## src/rtl/fetch_queue_pkg.sv

```systemverilog
// Shared widths, queue entry layout and the skip-zero ID successor used by fetch_queue.
package fetch_queue_pkg;

  localparam int INST_WIDTH           = 32;
  localparam int ADDR_WIDTH           = 32;
  localparam int INSTRUCTION_ID_WIDTH = 4;
  localparam int FETCH_QUEUE_DEPTH    = 4;

  typedef struct packed {
    logic [INST_WIDTH-1:0]           inst0;
    logic [INST_WIDTH-1:0]           inst1;
    logic [ADDR_WIDTH-1:0]           pc0;
    logic [INSTRUCTION_ID_WIDTH-1:0] id0;
    logic [INSTRUCTION_ID_WIDTH-1:0] id1;
  } fq_entry_t;

  // ID 0 is reserved for bubbles, so the counter wraps from all-ones to 1.
  function automatic logic [INSTRUCTION_ID_WIDTH-1:0] id_succ(
    input logic [INSTRUCTION_ID_WIDTH-1:0] x
  );
    return (x == '1) ? INSTRUCTION_ID_WIDTH'(1) : x + 1'b1;
  endfunction

endpackage

```

## src/rtl/fetch_queue_id_gen.sv

```systemverilog
// Skip-zero instruction ID counter; advances by one pair of IDs per accepted push.
module id_gen
  import fetch_queue_pkg::*;
(
  input  logic                            clk,
  input  logic                            rst_n,
  input  logic                            adv,
  output logic [INSTRUCTION_ID_WIDTH-1:0] next_id,
  output logic [INSTRUCTION_ID_WIDTH-1:0] id0,
  output logic [INSTRUCTION_ID_WIDTH-1:0] id1
);

  assign id0 = next_id;
  assign id1 = id_succ(next_id);

  always_ff @(posedge clk) begin
    if (!rst_n)
      next_id <= INSTRUCTION_ID_WIDTH'(1);
    else if (adv)
      next_id <= id_succ(id1);
  end

endmodule

```

## src/rtl/fetch_queue.sv

```systemverilog
// Dual-issue fetch queue: circular buffer of instruction pairs with registered issue outputs.
// Optional same-cycle bypass into the output registers when FETCH_QUEUE_BYPASS_EN is defined.
module fetch_queue
  import fetch_queue_pkg::*;
#(
  parameter int DEPTH = FETCH_QUEUE_DEPTH
) (
  input  logic                            clk,
  input  logic                            rst_n,
  input  logic                            flush,
  input  logic                            stall,
  input  logic                            fetch_vld,
  output logic                            fetch_rdy,
  input  logic [INST_WIDTH-1:0]           fetch_instruction0,
  input  logic [INST_WIDTH-1:0]           fetch_instruction1,
  input  logic [ADDR_WIDTH-1:0]           fetch_pc,
  output logic [INST_WIDTH-1:0]           instruction0_out,
  output logic [INST_WIDTH-1:0]           instruction1_out,
  output logic [ADDR_WIDTH-1:0]           pc0_out,
  output logic [ADDR_WIDTH-1:0]           pc1_out,
  output logic [INSTRUCTION_ID_WIDTH-1:0] id0_out,
  output logic [INSTRUCTION_ID_WIDTH-1:0] id1_out,
  output logic                            empty
);

  localparam int PTR_W = $clog2(DEPTH);

  fq_entry_t                       mem [DEPTH];
  fq_entry_t                       new_entry;
  fq_entry_t                       out_q;
  logic [ADDR_WIDTH-1:0]           pc1_q;
  logic [PTR_W-1:0]                head;
  logic [PTR_W-1:0]                tail;
  logic [PTR_W:0]                  count;
  logic                            push;
  logic                            pop;
  logic                            bypass;
  logic                            enq;
  logic [INSTRUCTION_ID_WIDTH-1:0] gen_id0;
  logic [INSTRUCTION_ID_WIDTH-1:0] gen_id1;
  logic [INSTRUCTION_ID_WIDTH-1:0] unused_next_id;

  assign fetch_rdy = count < (PTR_W+1)'(DEPTH);
  assign empty     = count == '0;
  assign push      = fetch_vld && fetch_rdy && !flush;
  assign pop       = !stall && !flush && !empty;

`ifdef FETCH_QUEUE_BYPASS_EN
  assign bypass = push && empty && !stall;
`else
  assign bypass = 1'b0;
`endif

  assign enq = push && !bypass;

  id_gen u_id_gen (
    .clk     (clk),
    .rst_n   (rst_n),
    .adv     (push),
    .next_id (unused_next_id),
    .id0     (gen_id0),
    .id1     (gen_id1)
  );

  assign new_entry = '{inst0: fetch_instruction0, inst1: fetch_instruction1,
                       pc0: fetch_pc, id0: gen_id0, id1: gen_id1};

  always_ff @(posedge clk) begin
    if (enq)
      mem[tail] <= new_entry;
  end

  always_ff @(posedge clk) begin
    if (!rst_n || flush) begin
      head  <= '0;
      tail  <= '0;
      count <= '0;
    end else begin
      if (enq)
        tail <= tail + 1'b1;
      if (pop)
        head <= head + 1'b1;
      case ({enq, pop})
        2'b10:   count <= count + 1'b1;
        2'b01:   count <= count - 1'b1;
        default: count <= count;
      endcase
    end
  end

  // Pop and bypass are mutually exclusive: bypass only fires on an empty queue.
  always_ff @(posedge clk) begin
    if (!rst_n || flush) begin
      out_q <= '0;
      pc1_q <= '0;
    end else if (!stall) begin
      if (pop) begin
        out_q <= mem[head];
        pc1_q <= mem[head].pc0 + 1'b1;
      end else if (bypass) begin
        out_q <= new_entry;
        pc1_q <= fetch_pc + 1'b1;
      end else begin
        out_q <= '0;
        pc1_q <= '0;
      end
    end
  end

  assign instruction0_out = out_q.inst0;
  assign instruction1_out = out_q.inst1;
  assign pc0_out          = out_q.pc0;
  assign pc1_out          = pc1_q;
  assign id0_out          = out_q.id0;
  assign id1_out          = out_q.id1;

endmodule

```

## config.mk

```make
export PLATFORM = asap7
export DESIGN_NAME = fetch_queue
export DESIGN_NICKNAME = d
export VERILOG_FILES = /design/src/rtl/fetch_queue_pkg.sv /design/src/rtl/fetch_queue_id_gen.sv /design/src/rtl/fetch_queue.sv
export SDC_FILE = /design/constraint.sdc
export NUM_CORES = 1
export LEC_CHECK = 0
export ABC_AREA = 1
export BUFFER_PORTS_ARGS = -buffer_cell BUFx4_ASAP7_75t_R
export CAP_MARGIN = 20
export CORE_MARGIN = 1
export CORE_UTILIZATION = 60
export CORNER = TC
export CTS_CLUSTER_SIZE = 40
export DETAILED_ROUTE_END_ITERATION = 12
export PLACE_DENSITY = 0.82
export SYNTH_ARGS = -nofsm -noshare
export SYNTH_HDL_FRONTEND = slang
export SYNTH_SLANG_ARGS = --single-unit
```

## constraint.sdc

```tcl
# times in ps, capacitances in fF
create_clock -name clk -period 470 [get_ports clk]
set_input_delay 117.5 -clock clk [delete_from_list [all_inputs] [get_ports clk]]
set_output_delay 117.5 -clock clk [all_outputs]
set_load 1 [all_outputs]
```

==> After elaboration in Yosys (flattened, before gate mapping) <==
Memories as Yosys holds them, arrays and structs flattened. A register that Yosys moved wholly into a read port is not among the register bits.
Index checks and enable logic that the tools add are counted.
{ "op_classes": {"n_reduce_logical": 11, "n_eq_ne": 4, "add_sub_neg": 7, "n_mux": 9, "order_cmp": 1} }
{ "ops": {"columns": ["operator", "count"], "rows": [
  ["$mux 104", 1],
  ["$add 32x1->32 const B", 1],
  ["$mux 32", 1],
  ["$add 4x1->4 const B", 2],
  ["$eq 4x4->1 const B", 2],
  ["$mux 4", 2],
  ["$pmux 3 s2", 1],
  ["$add 2x1->2 const B", 2],
  ["$logic_and 1x1->1", 4],
  ["$logic_not 1->1", 4],
  ["$mux 2", 2],
  ["$add 3x1->3 const B", 1],
  ["$logic_not 3->1", 1],
  ["$lt 3x3->1 const B", 1],
  ["$sub 3x1->3 const B", 1],
  ["$eq 2x1->1 const B", 1],
  ["$eq 2x2->1 const B", 1],
  ["$mux 1", 2],
  ["$reduce_bool 2->1", 1],
  ["$logic_or 1x1->1", 1]
]} }
{ "word_totals": {"word_cells": 43, "ram_bits": 416, "regBits": 147, "mem_count": 1, "in_bits": 101, "output_inout_bits": 138} }
{ "mem_list": {"columns": ["name", "words", "word_bits", "rd", "rd_clocked_by_memory_dff", "wr", "line", "source"], "rows": [
  ["mem", 4, 104, 1, 1, 1, "fetch_queue.sv:28", "fq_entry_t mem [DEPTH];"]
]} }

==> Logic depth before layout (Yosys ltp) <==
Gate-level depths: netlist of run 1.
{ "logic_depth": {"depth_word": 5, "depth_mapped": 15, "ltp_nobuf": 12} }

==> By module <==
From an unflattened synthesis of run 1, not the netlist that was laid out.
{ "unflattened": {"hier_cells": 2914, "area_unflattened_um2": 374.677} }
{ "by_module_without_submodules": {"columns": ["module", "area_per_inst_um2", "cells_each", "n_inst", "seq_area_each_um2"], "rows": [
  ["fetch_queue", 369.807, 2875, 1, 163.588],
  ["id_gen", 4.870, 39, 1, 1.166]
]} }

==> Least setup slack after synthesis of run 1 <==
No wires, ideal clock.
{ "synth_path": {"path_type": "input to register", "from": "in flush", "to": "mem mem[2][0] (netlist name)", "t_required_ps": 449.0, "cell_stages": 9, "path_slack_ps": 108.7, "path_buffers": 4, "setup_ps": 21.0, "arrival_time_ps": 340.3, "path_cell_list": "INVx1 -> AND3x1 -> BUFx3 -> AND3x1 -> BUFx2 -> BUFx3 -> BUFx2 -> INVx1 -> AOI21x1"} }
{ "synth_via": {"elab_chain_len": 4} }
{ "synth_rtl": {"columns": ["element", "line", "source"], "rows": [
  ["from (decl)", "fetch_queue.sv:10", "input logic flush,"],
  ["$logic_not 1->1", "fetch_queue.sv:45", "assign push = fetch_vld && fetch_rdy && !flush;"],
  ["$logic_and 1x1->1", "fetch_queue.sv:45", null],
  ["$mux 1", "fetch_queue.sv:69", "if (enq)"],
  ["$mux 1 (not written as such)", "fetch_queue.sv:70", "mem[tail] <= new_entry;"],
  ["to (decl)", "fetch_queue.sv:28", null]
]} }
No other way between the ends.

==> results of run 1 <==
[worst max-delay path: cells and delay by family, from the launching register on]
family,cells,cell delay (ps)
buffers and inverters,2,144
AOI/OAI and AO/OA,4,106
DFF,1,80
and+or+nand+nor,1,20
[cells by family after synthesis]
kind of cell / Yosys count / synth area share (%)
xor gates and xnor gates: 5 / 0.216
buffers and inverters: 386 / 6.71
and+or+nand+nor: 899 / 21.7
AOI/OAI and AO/OA: 1052 / 27.1
DFF: 565 / 44.3
[cells in the mapped netlist, types with 5 or more instances]
cell | number | area (µm²)
AO21x1 | 787 | 68.8
NOR2x1 | 624 | 54.6
DFFHQNx1 | 565 | 165
INVx1 | 178 | 7.79
BUFx2 | 175 | 12.8
AND2x2 | 119 | 10.4
AOI21x1 | 119 | 13.9
NAND2x1 | 98 | 8.57
OAI21x1 | 71 | 8.28
AO22x1 | 31 | 4.07
OAI22x1 | 25 | 3.65
NAND2x2 | 16 | 2.33
OA21x2 | 16 | 1.63
AND3x1 | 13 | 1.14
NOR2x2 | 12 | 1.75
BUFx6f | 9 | 1.31
OR3x1 | 9 | 0.787
BUFx3 | 8 | 0.700
BUFx5 | 6 | 0.700
XOR2x2 | 5 | 0.802
[power by group through the flow]
stage / clock [mW] / combinational (mW) / sequential (mW)
after global routing: 1.08 / 0.491 / 1.75
after CTS: 1.04 / 0.469 / 1.75
after global placement: 0 / 0.459 / 1.79
after detailed placement: 0 / 0.466 / 1.80
after floorplan: 0 / 0.400 / 1.79
final: 1.03 / 0.470 / 1.75
[routing by layer]
metal  vias to the layer above  GRT usage [%]  routed length [µm]
M4                         175           2.75                 719
M6                           0              0                   0
M3                        1316           25.6                3680
M1                        9681              -                   -
M7                           -              0                   0
M2                       13200           27.2                2720
M5                           0           2.00                 191
[path summary, 6_finish.rpt]
path                               to  slack (ps)
hold / removal             mem[3][62]          38
hold reg to reg             mem[3][0]          53
setup / recovery  instruction0_out[6]          -7
setup reg to reg  instruction0_out[6]          -7
[state kept, by name, indices dropped and copies added, names as in the netlist, named ones only]
signal            flops
count                 3
head                  2
id0_out               4
id1_out               4
instruction0_out     32
instruction1_out     32
mem                 416
pc0_out              32
pc1_out              32
tail                  2
u_id_gen.id0          4
[metrics by stage]
stage	worst slack [ps]	instance area, µm²	utilization (%)
5_1_grt	26.8	403	66.0
3_3_place_gp	66.5	390	63.9
6_report	-6.53	403	66.0
2_1_floorplan	109	372	-
4_1_cts	56.8	403	66.0
3_5_place_dp	60.9	390	63.9
[final cells by class]
| cell class | count | area [µm²] |
|---|---|---|
| clock inverters | 3 | 0.612 |
| multi-input cells | 1956 | 182 |
| fillers | 3016 | 208 |
| inverters | 181 | 8.14 |
| repair buffers | 268 | 29.4 |
| well taps | 182 | 5.31 |
| clock buffers | 49 | 12.2 |
| flip-flops and latches | 565 | 165 |
==> impl_metrics.ini, run 1 <==
[floorplan]
rows = 91
die_w_um = 26.9
io_pins = 239
die_h_um = 26.9
initial_utilization_pct = 60.9
die-area_um2 = 723
core_area_um2 = 610

[cells_and_area]
antenna_cells = 0
drive_gt1_share_pct = 16.5
layout_common_cells = 787 x AO21x1, 624 x NOR2x1, 563 x DFFHQNx1
area_delta_synth_final_pct = 8.27
final_common_cell = AO21x1
instances_no_fill = 3204
nets = 3102

[power_and_ir_drop]
power.share.clock_pct = 31.7
internal-power_mw = 2.44
switching_power_mw = 0.806
pwr-share-seq_pct = 53.8
combPwrFrac_pct = 14.5
switching_share_pct = 24.8
power.density_mw_per_mm2 = 8060
finalPower_mw = 3.25
vdd_drop_max_mv = 3.73
leakage_nw = 379

[cts]
cts.sinks = 565
cts_buffers = 29
postCtsSetupBuffers = 0
clk_pin_slew_ps = 22
cts_resized = 0
cts_hold_buf = 0
root_buffer = BUFx8
cts_tree = done
clockBufferDepth = 3
h-tree-depth = 1
clock_latency_ps = 106

[yosys]
ys_seq_area_share_pct = 44.3
syn_area_per_cell_um2 = 0.128
syn_area_um2 = 372
synthCells = 2907
yosys_most_used_dff = DFFHQNx1
yosys_warnings = 1
ys_types = 32
synthArstFlopShare_pct = 0
syn_nets = 3008
synth.ff_latch_count = 565

[setup_path]
crit_type = flip-flop to flip-flop
rr_worst_depth = 7
worstPathMaxFanout = 103
cp_common_cell = AO21x1
arrival_ps = 560
cp-end-kind = flip-flop
slowest_delay_ps = 99
crit_slowest_cell = BUFx3
startpoint_type = flip-flop
crit_chain = BUFx10 -> BUFx3 -> AO21x1 -> AO21x1 -> AOI21x1 -> AO21x1 -> AND2x2
worstPathRequired_ps = 554

[detailed_routing]
drt-total-wl_um = 7310
vias = 24400
drc = 0
drt_iter0_drc = 440
dr.pass1.iters = 4
drtAntennaViolNets = 0
viasPerCell = 7.61
wl_per_cell_um = 2.28

[placed_design]
numPortBuffers = 238
dp.cells = 3152
hpwl_um = 4680
place.gp.congestion = 0.565

[timing]
max_slew_margin_pct = -1.14
report.final.slew_viol_count = 11
setup_violations = 9
fin_ws_ps = -6.53
whs_ps = 38.2
worst_pin_slew_ps = 324
timing.fmax_mhz = 2100
finalHoldViolCount = 0
grt_setup_unrepaired = no
final_min_period_over_clock_period_pct = 101
tns_ps = -34.8
fin_crit_ps = 477
final.setup_skew_ps = 12.7

[global_route]
grt_pass1_wl_um = 11500
grt_pass1_vias = 22700
track_usage_pct = 11.9
overflow = 0
grt_max_degree = 138

[worst_hold_path]
hold_path.class = input pin to flip-flop
whs_path_depth = 2
hold_start = fetch_instruction1[22]

[status]
violations = max-slew violations, negative setup slack
status = finished with violations

[run]
maxCapViolations = 0
No activity file was read; power rests on OpenSTA's default activity.
==> run 2, diff against run 1 <==
BUFFER_PORTS_ARGS = -buffer_cell BUFx2_ASAP7_75t_R   (was -buffer_cell BUFx4_ASAP7_75t_R)
CORE_ASPECT_RATIO = 0.7   (was unset)
==> run 2 against run 1 <==
Compared with the run above: the flow now finishes without violations; power rose by 0.29%; flip-flop and latch count did not move; sequential share of layout area rose by 0.57 points; critical endpoint is now pc1_out[14]; highest routed layer unchanged.
==> impl_metrics.ini, run 2 (same netlist as run 1, synthesis figures left out) <==
[setup_path]
worstPathMaxFanout = 107
crit_slowest_cell = DFFHQNx3
crit_chain = BUFx10 -> OAI21x1 -> OAI22x1 -> NOR2x1 -> NAND2x1 -> INVx1 -> NAND2x1 -> NOR2x2 -> INVx1 -> NAND2x1 -> AOI21x1
worstPathRequired_ps = 551
arrival_ps = 511
cp-end-kind = flip-flop
cp_common_cell = NAND2x1
startpoint_type = flip-flop
slowest_delay_ps = 74
crit_type = flip-flop to flip-flop

[cts]
cts_buffers = 29
cts_hold_buf = 0
cts.sinks = 565
postCtsSetupBuffers = 0
clk_pin_slew_ps = 24
clockBufferDepth = 3
h-tree-depth = 1
clock_latency_ps = 102
cts_tree = done
cts_resized = 0
root_buffer = BUFx8

[timing]
final.setup_skew_ps = 11.3
final_min_period_over_clock_period_pct = 91.6
finalHoldViolCount = 0
fin_crit_ps = 430
grt_setup_unrepaired = no
worst_pin_slew_ps = 269
tns_ps = 0
report.final.slew_viol_count = 0
timing.fmax_mhz = 2320
max_slew_margin_pct = 16.0
setup_violations = 0

[placed_design]
dp.cells = 3169
place_area_um2 = 383
place.gp.congestion = 0.570
numPortBuffers = 238
hpwl_um = 4970

[worst_hold_path]
hold_start = fetch_instruction0[18]
hold_path.class = input pin to flip-flop

[power_and_ir_drop]
power.density_mw_per_mm2 = 8200
vdd_drop_max_mv = 4.11
leakage_nw = 361

[global_route]
grt_pass1_wl_um = 11800
use_m3_pct = 24.1
grt_max_degree = 109
track_usage_pct = 12.2
overflow = 0
grt_busiest_layer = M2
grt_pass1_vias = 23200
use_m2_pct = 30.2
m4_usage_pct = 2.72

[run]
maxCapViolations = 0

[detailed_routing]
drc = 0
drt_iter0_drc = 523
drtAntennaViolNets = 0
drt-total-wl_um = 7530
dr.pass1.iters = 6
viasPerCell = 7.68
vias = 24800
wl_per_cell_um = 2.34

[floorplan]
die_h_um = 22.8
initial_utilization_pct = 61.0
core_area_um2 = 609
die_w_um = 31.8
io_pins = 239
die-area_um2 = 725
rows = 76

[cells_and_area]
largest_register_ffs = 416
antenna_cells = 0
nFillCells = 3010
final_area_um2 = 397
instances_no_fill = 3223
drive_gt1_share_pct = 16.8
largest_register = mem
layout_common_cells = 787 x AO21x1, 624 x NOR2x1, 563 x DFFHQNx1
nets = 3110
final_common_cell = AO21x1
area_delta_synth_final_pct = 6.79

[status]
status = finished clean
## run 2: changes by cell type in the layout (fill, tap and decap cells not counted), sizes merged
cell     delta
INV         +8
CKINVDC     +3
BUF         -1
## run 2: path summary, 6_finish.rpt
check / end / slack, ps / cells after the start
worst max-delay path: pc1_out[14] / 40 / 11
worst min-delay path: mem[1][90] / 37 / 2
worst max register to register: pc1_out[14] / 40 / 11
worst min register to register: mem[2][2] / 53 / 1
## run 2: cell type report
cell class | count | area (µm²) | share of cell area, %
clock inverter | 14 | 2.38 | 0.598
inverter | 181 | 8.14 | 2.05
multi-input combinational | 1956 | 182 | 45.9
sequential | 565 | 165 | 41.5
timing repair buffer | 276 | 22.7 | 5.72
clock buffer | 40 | 11.3 | 2.85
tap | 191 | 5.57 | 1.40
## run 2: metrics by stage
stage               total power [mW]  util (%)  hold slack [ps]  setup slack, ps
detailed placement              2.26      62.9             52.6             65.2
global placement                2.24      62.9             51.9             67.0
floorplan                       2.19         -             50.4              109
finish                          3.26      65.2             36.7             39.7
CTS                             3.26      65.2             31.7             61.0
global route                    3.33      65.2             30.1             33.6
## run 2: critical path, delay by kind of cell, from the launching register on
kind                   cells  cell delay, ps
buffers and inverters      3              91
flip-flops                 1              74
AO/OA/AOI/OAI              3              87
AND/OR/NAND/NOR            5             109
## run 2: metal layers
layer / part of all wire, % / wire [µm]
M2: 39 / 2950
M3: 47 / 3520
M4: 10 / 783
M5: 3.6 / 272
M6: 0 / 0
M7: 0 / 0
## run 2: power breakdown
part,internal [mW],leakage (nW),total (mW),switching (mW)
registers,1.64,125,1.75,0.104
clock network,0.531,19.7,1.05,0.517
logic,0.240,217,0.463,0.223
total,2.41,361,3.26,0.844
==> run 3, diff against run 2 <==
CORE_UTILIZATION = 40   (was 60)
PLACE_DENSITY = unset   (was 0.82)
RECOVER_POWER = 25   (was unset)
==> run 3 against run 2 <==
Compared with the run above: the flow now finishes with violations (max-slew violations); power grew 2.0%; setup slack gained 0.42 ps; flip-flop and latch count is the same; fmax is essentially flat; sequential power is essentially flat; via count shrank 1.3%; critical path type unchanged.
==> impl_metrics.ini, run 3 (same netlist as run 1, synthesis figures left out) <==
[cts]
cts.sinks = 565
clk_pin_slew_ps = 20
cts_hold_buf = 0
clockBufferDepth = 3
root_buffer = BUFx8
cts_resized = 0
clock_latency_ps = 106
cts_tree = done
cts_buffers = 30
postCtsSetupBuffers = 0
h-tree-depth = 1

[detailed_routing]
drt_iter0_drc = 484
dr.pass1.iters = 4
vias = 24400
drtAntennaViolNets = 0
drt-total-wl_um = 8220
drc = 0
viasPerCell = 7.46
wl_per_cell_um = 2.51

[status]
violations = max-slew violations
status = finished with violations

[placed_design]
numPortBuffers = 238
place.gp.congestion = 0.562
pre_cts_slack_ps = 67.8
place_area_um2 = 385
hpwl_um = 5320

[power_and_ir_drop]
pwr-share-seq_pct = 52.6
vdd_drop_max_mv = 3.41
internal-power_mw = 2.49
power.density_mw_per_mm2 = 8350
leakage_nw = 360
power.share.clock_pct = 33.5
switching_power_mw = 0.830
switching_share_pct = 25.0
combPwrFrac_pct = 13.9

[floorplan]
initial_utilization_pct = 40.3
core_area_um2 = 924
die_h_um = 27.5
rows = 94
io_pins = 239
die_w_um = 38.4
die-area_mm2 = 0.00106

[timing]
grt_setup_unrepaired = no
tns_ps = 0
finalHoldViolCount = 0
fin_crit_ps = 430
fin_ws_ps = 40.1
whs_ps = 36.5
setup_violations = 0
final.setup_skew_ps = 12.3
timing.fmax_mhz = 2330
report.final.slew_viol_count = 36
max_slew_margin_pct = -6.67
worst_pin_slew_ps = 341
final_min_period_over_clock_period_pct = 91.5

[setup_path]
crit_type = flip-flop to flip-flop
cp_common_cell = AND3x1
r2r-start = count[2]
startpoint = count[2]
crit_chain = AND3x1 -> AND3x1 -> BUFx3 -> NOR2x1 -> AO21x1
crit_slowest_cell = BUFx3
critPathTopFamily = simple AND/OR/NAND/NOR gates
cp-end-kind = flip-flop
startpoint_type = flip-flop
worstPathRequired_ps = 562
worstPathMaxFanout = 80
arrival_ps = 522
worstPathBufferInverterCount = 1
slowest_delay_ps = 95

[worst_hold_path]
hold_start = fetch_instruction1[19]
hold_path.class = input pin to flip-flop

[cells_and_area]
largest_register_ffs = 416
final_area_um2 = 398
area_delta_synth_final_pct = 7.03
antenna_cells = 0
largest_register = mem
nets = 3116
final_common_cell = AO21x1
drive_gt1_share_pct = 16.9
layout_common_cells = 787 x AO21x1, 626 x NOR2x1, 563 x DFFHQNx1
nFillCells = 4358

[run]
maxCapViolations = 0

[global_route]
track_usage_pct = 9.12
overflow = 0
grt_pass1_wl_um = 12500
grt_pass1_vias = 22700
grt_max_degree = 143
==> run 3: per-stage QoR <==
| step | utilization, % | power, mW | instances |
|---|---|---|---|
| finish | 43.1 | 3.32 | 3274 |
| global route | 43.1 | 3.41 | 3274 |
| CTS | 43.3 | 3.34 | 3274 |
| detailed placement | 41.7 | 2.26 | 3219 |
| global placement | 41.7 | 2.25 | 3219 |
| floorplan | - | 2.19 | 2907 |
==> run 3: area by class of cell <==
cell class / instances / area [µm²] / area share (%)
Inverter: 181 / 8.14 / 2.04
Clock inverter: 4 / 0.598 / 0.150
Multi-Input combinational cell: 1956 / 182 / 45.7
Tap cell: 236 / 6.88 / 1.73
Timing Repair Buffer: 281 / 22.0 / 5.52
Sequential cell: 565 / 165 / 41.4
Clock buffer: 51 / 13.5 / 3.40
==> run 3: path summary, 6_finish.rpt <==
kind	to	slack (ps)	depth (start not counted)
worst max register to register	mem[2][50]	40	5
worst max-delay path	mem[2][50]	40	5
worst min-delay path	mem[2][59]	36	2
worst min register to register	mem[3][0]	52	1
==> run 3: metal layers <==
metal / wire length [µm] / vias up / global-route usage [%]
M7: 0 / - / 0
M6: 0 / 0 / 0
M5: 355 / 2 / 2.31
M4: 610 / 257 / 2.18
M3: 3600 / 1055 / 17.1
M2: 3650 / 13400 / 23.1
M1: - / 9711 / -
==> run 3: power by group through the flow <==
stage	clock, mW	sequential, mW	combinational [mW]
floorplan	0	1.79	0.400
global placement	0	1.80	0.457
detailed placement	0	1.80	0.462
CTS	1.13	1.75	0.464
global route	1.17	1.75	0.486
finish	1.11	1.75	0.462
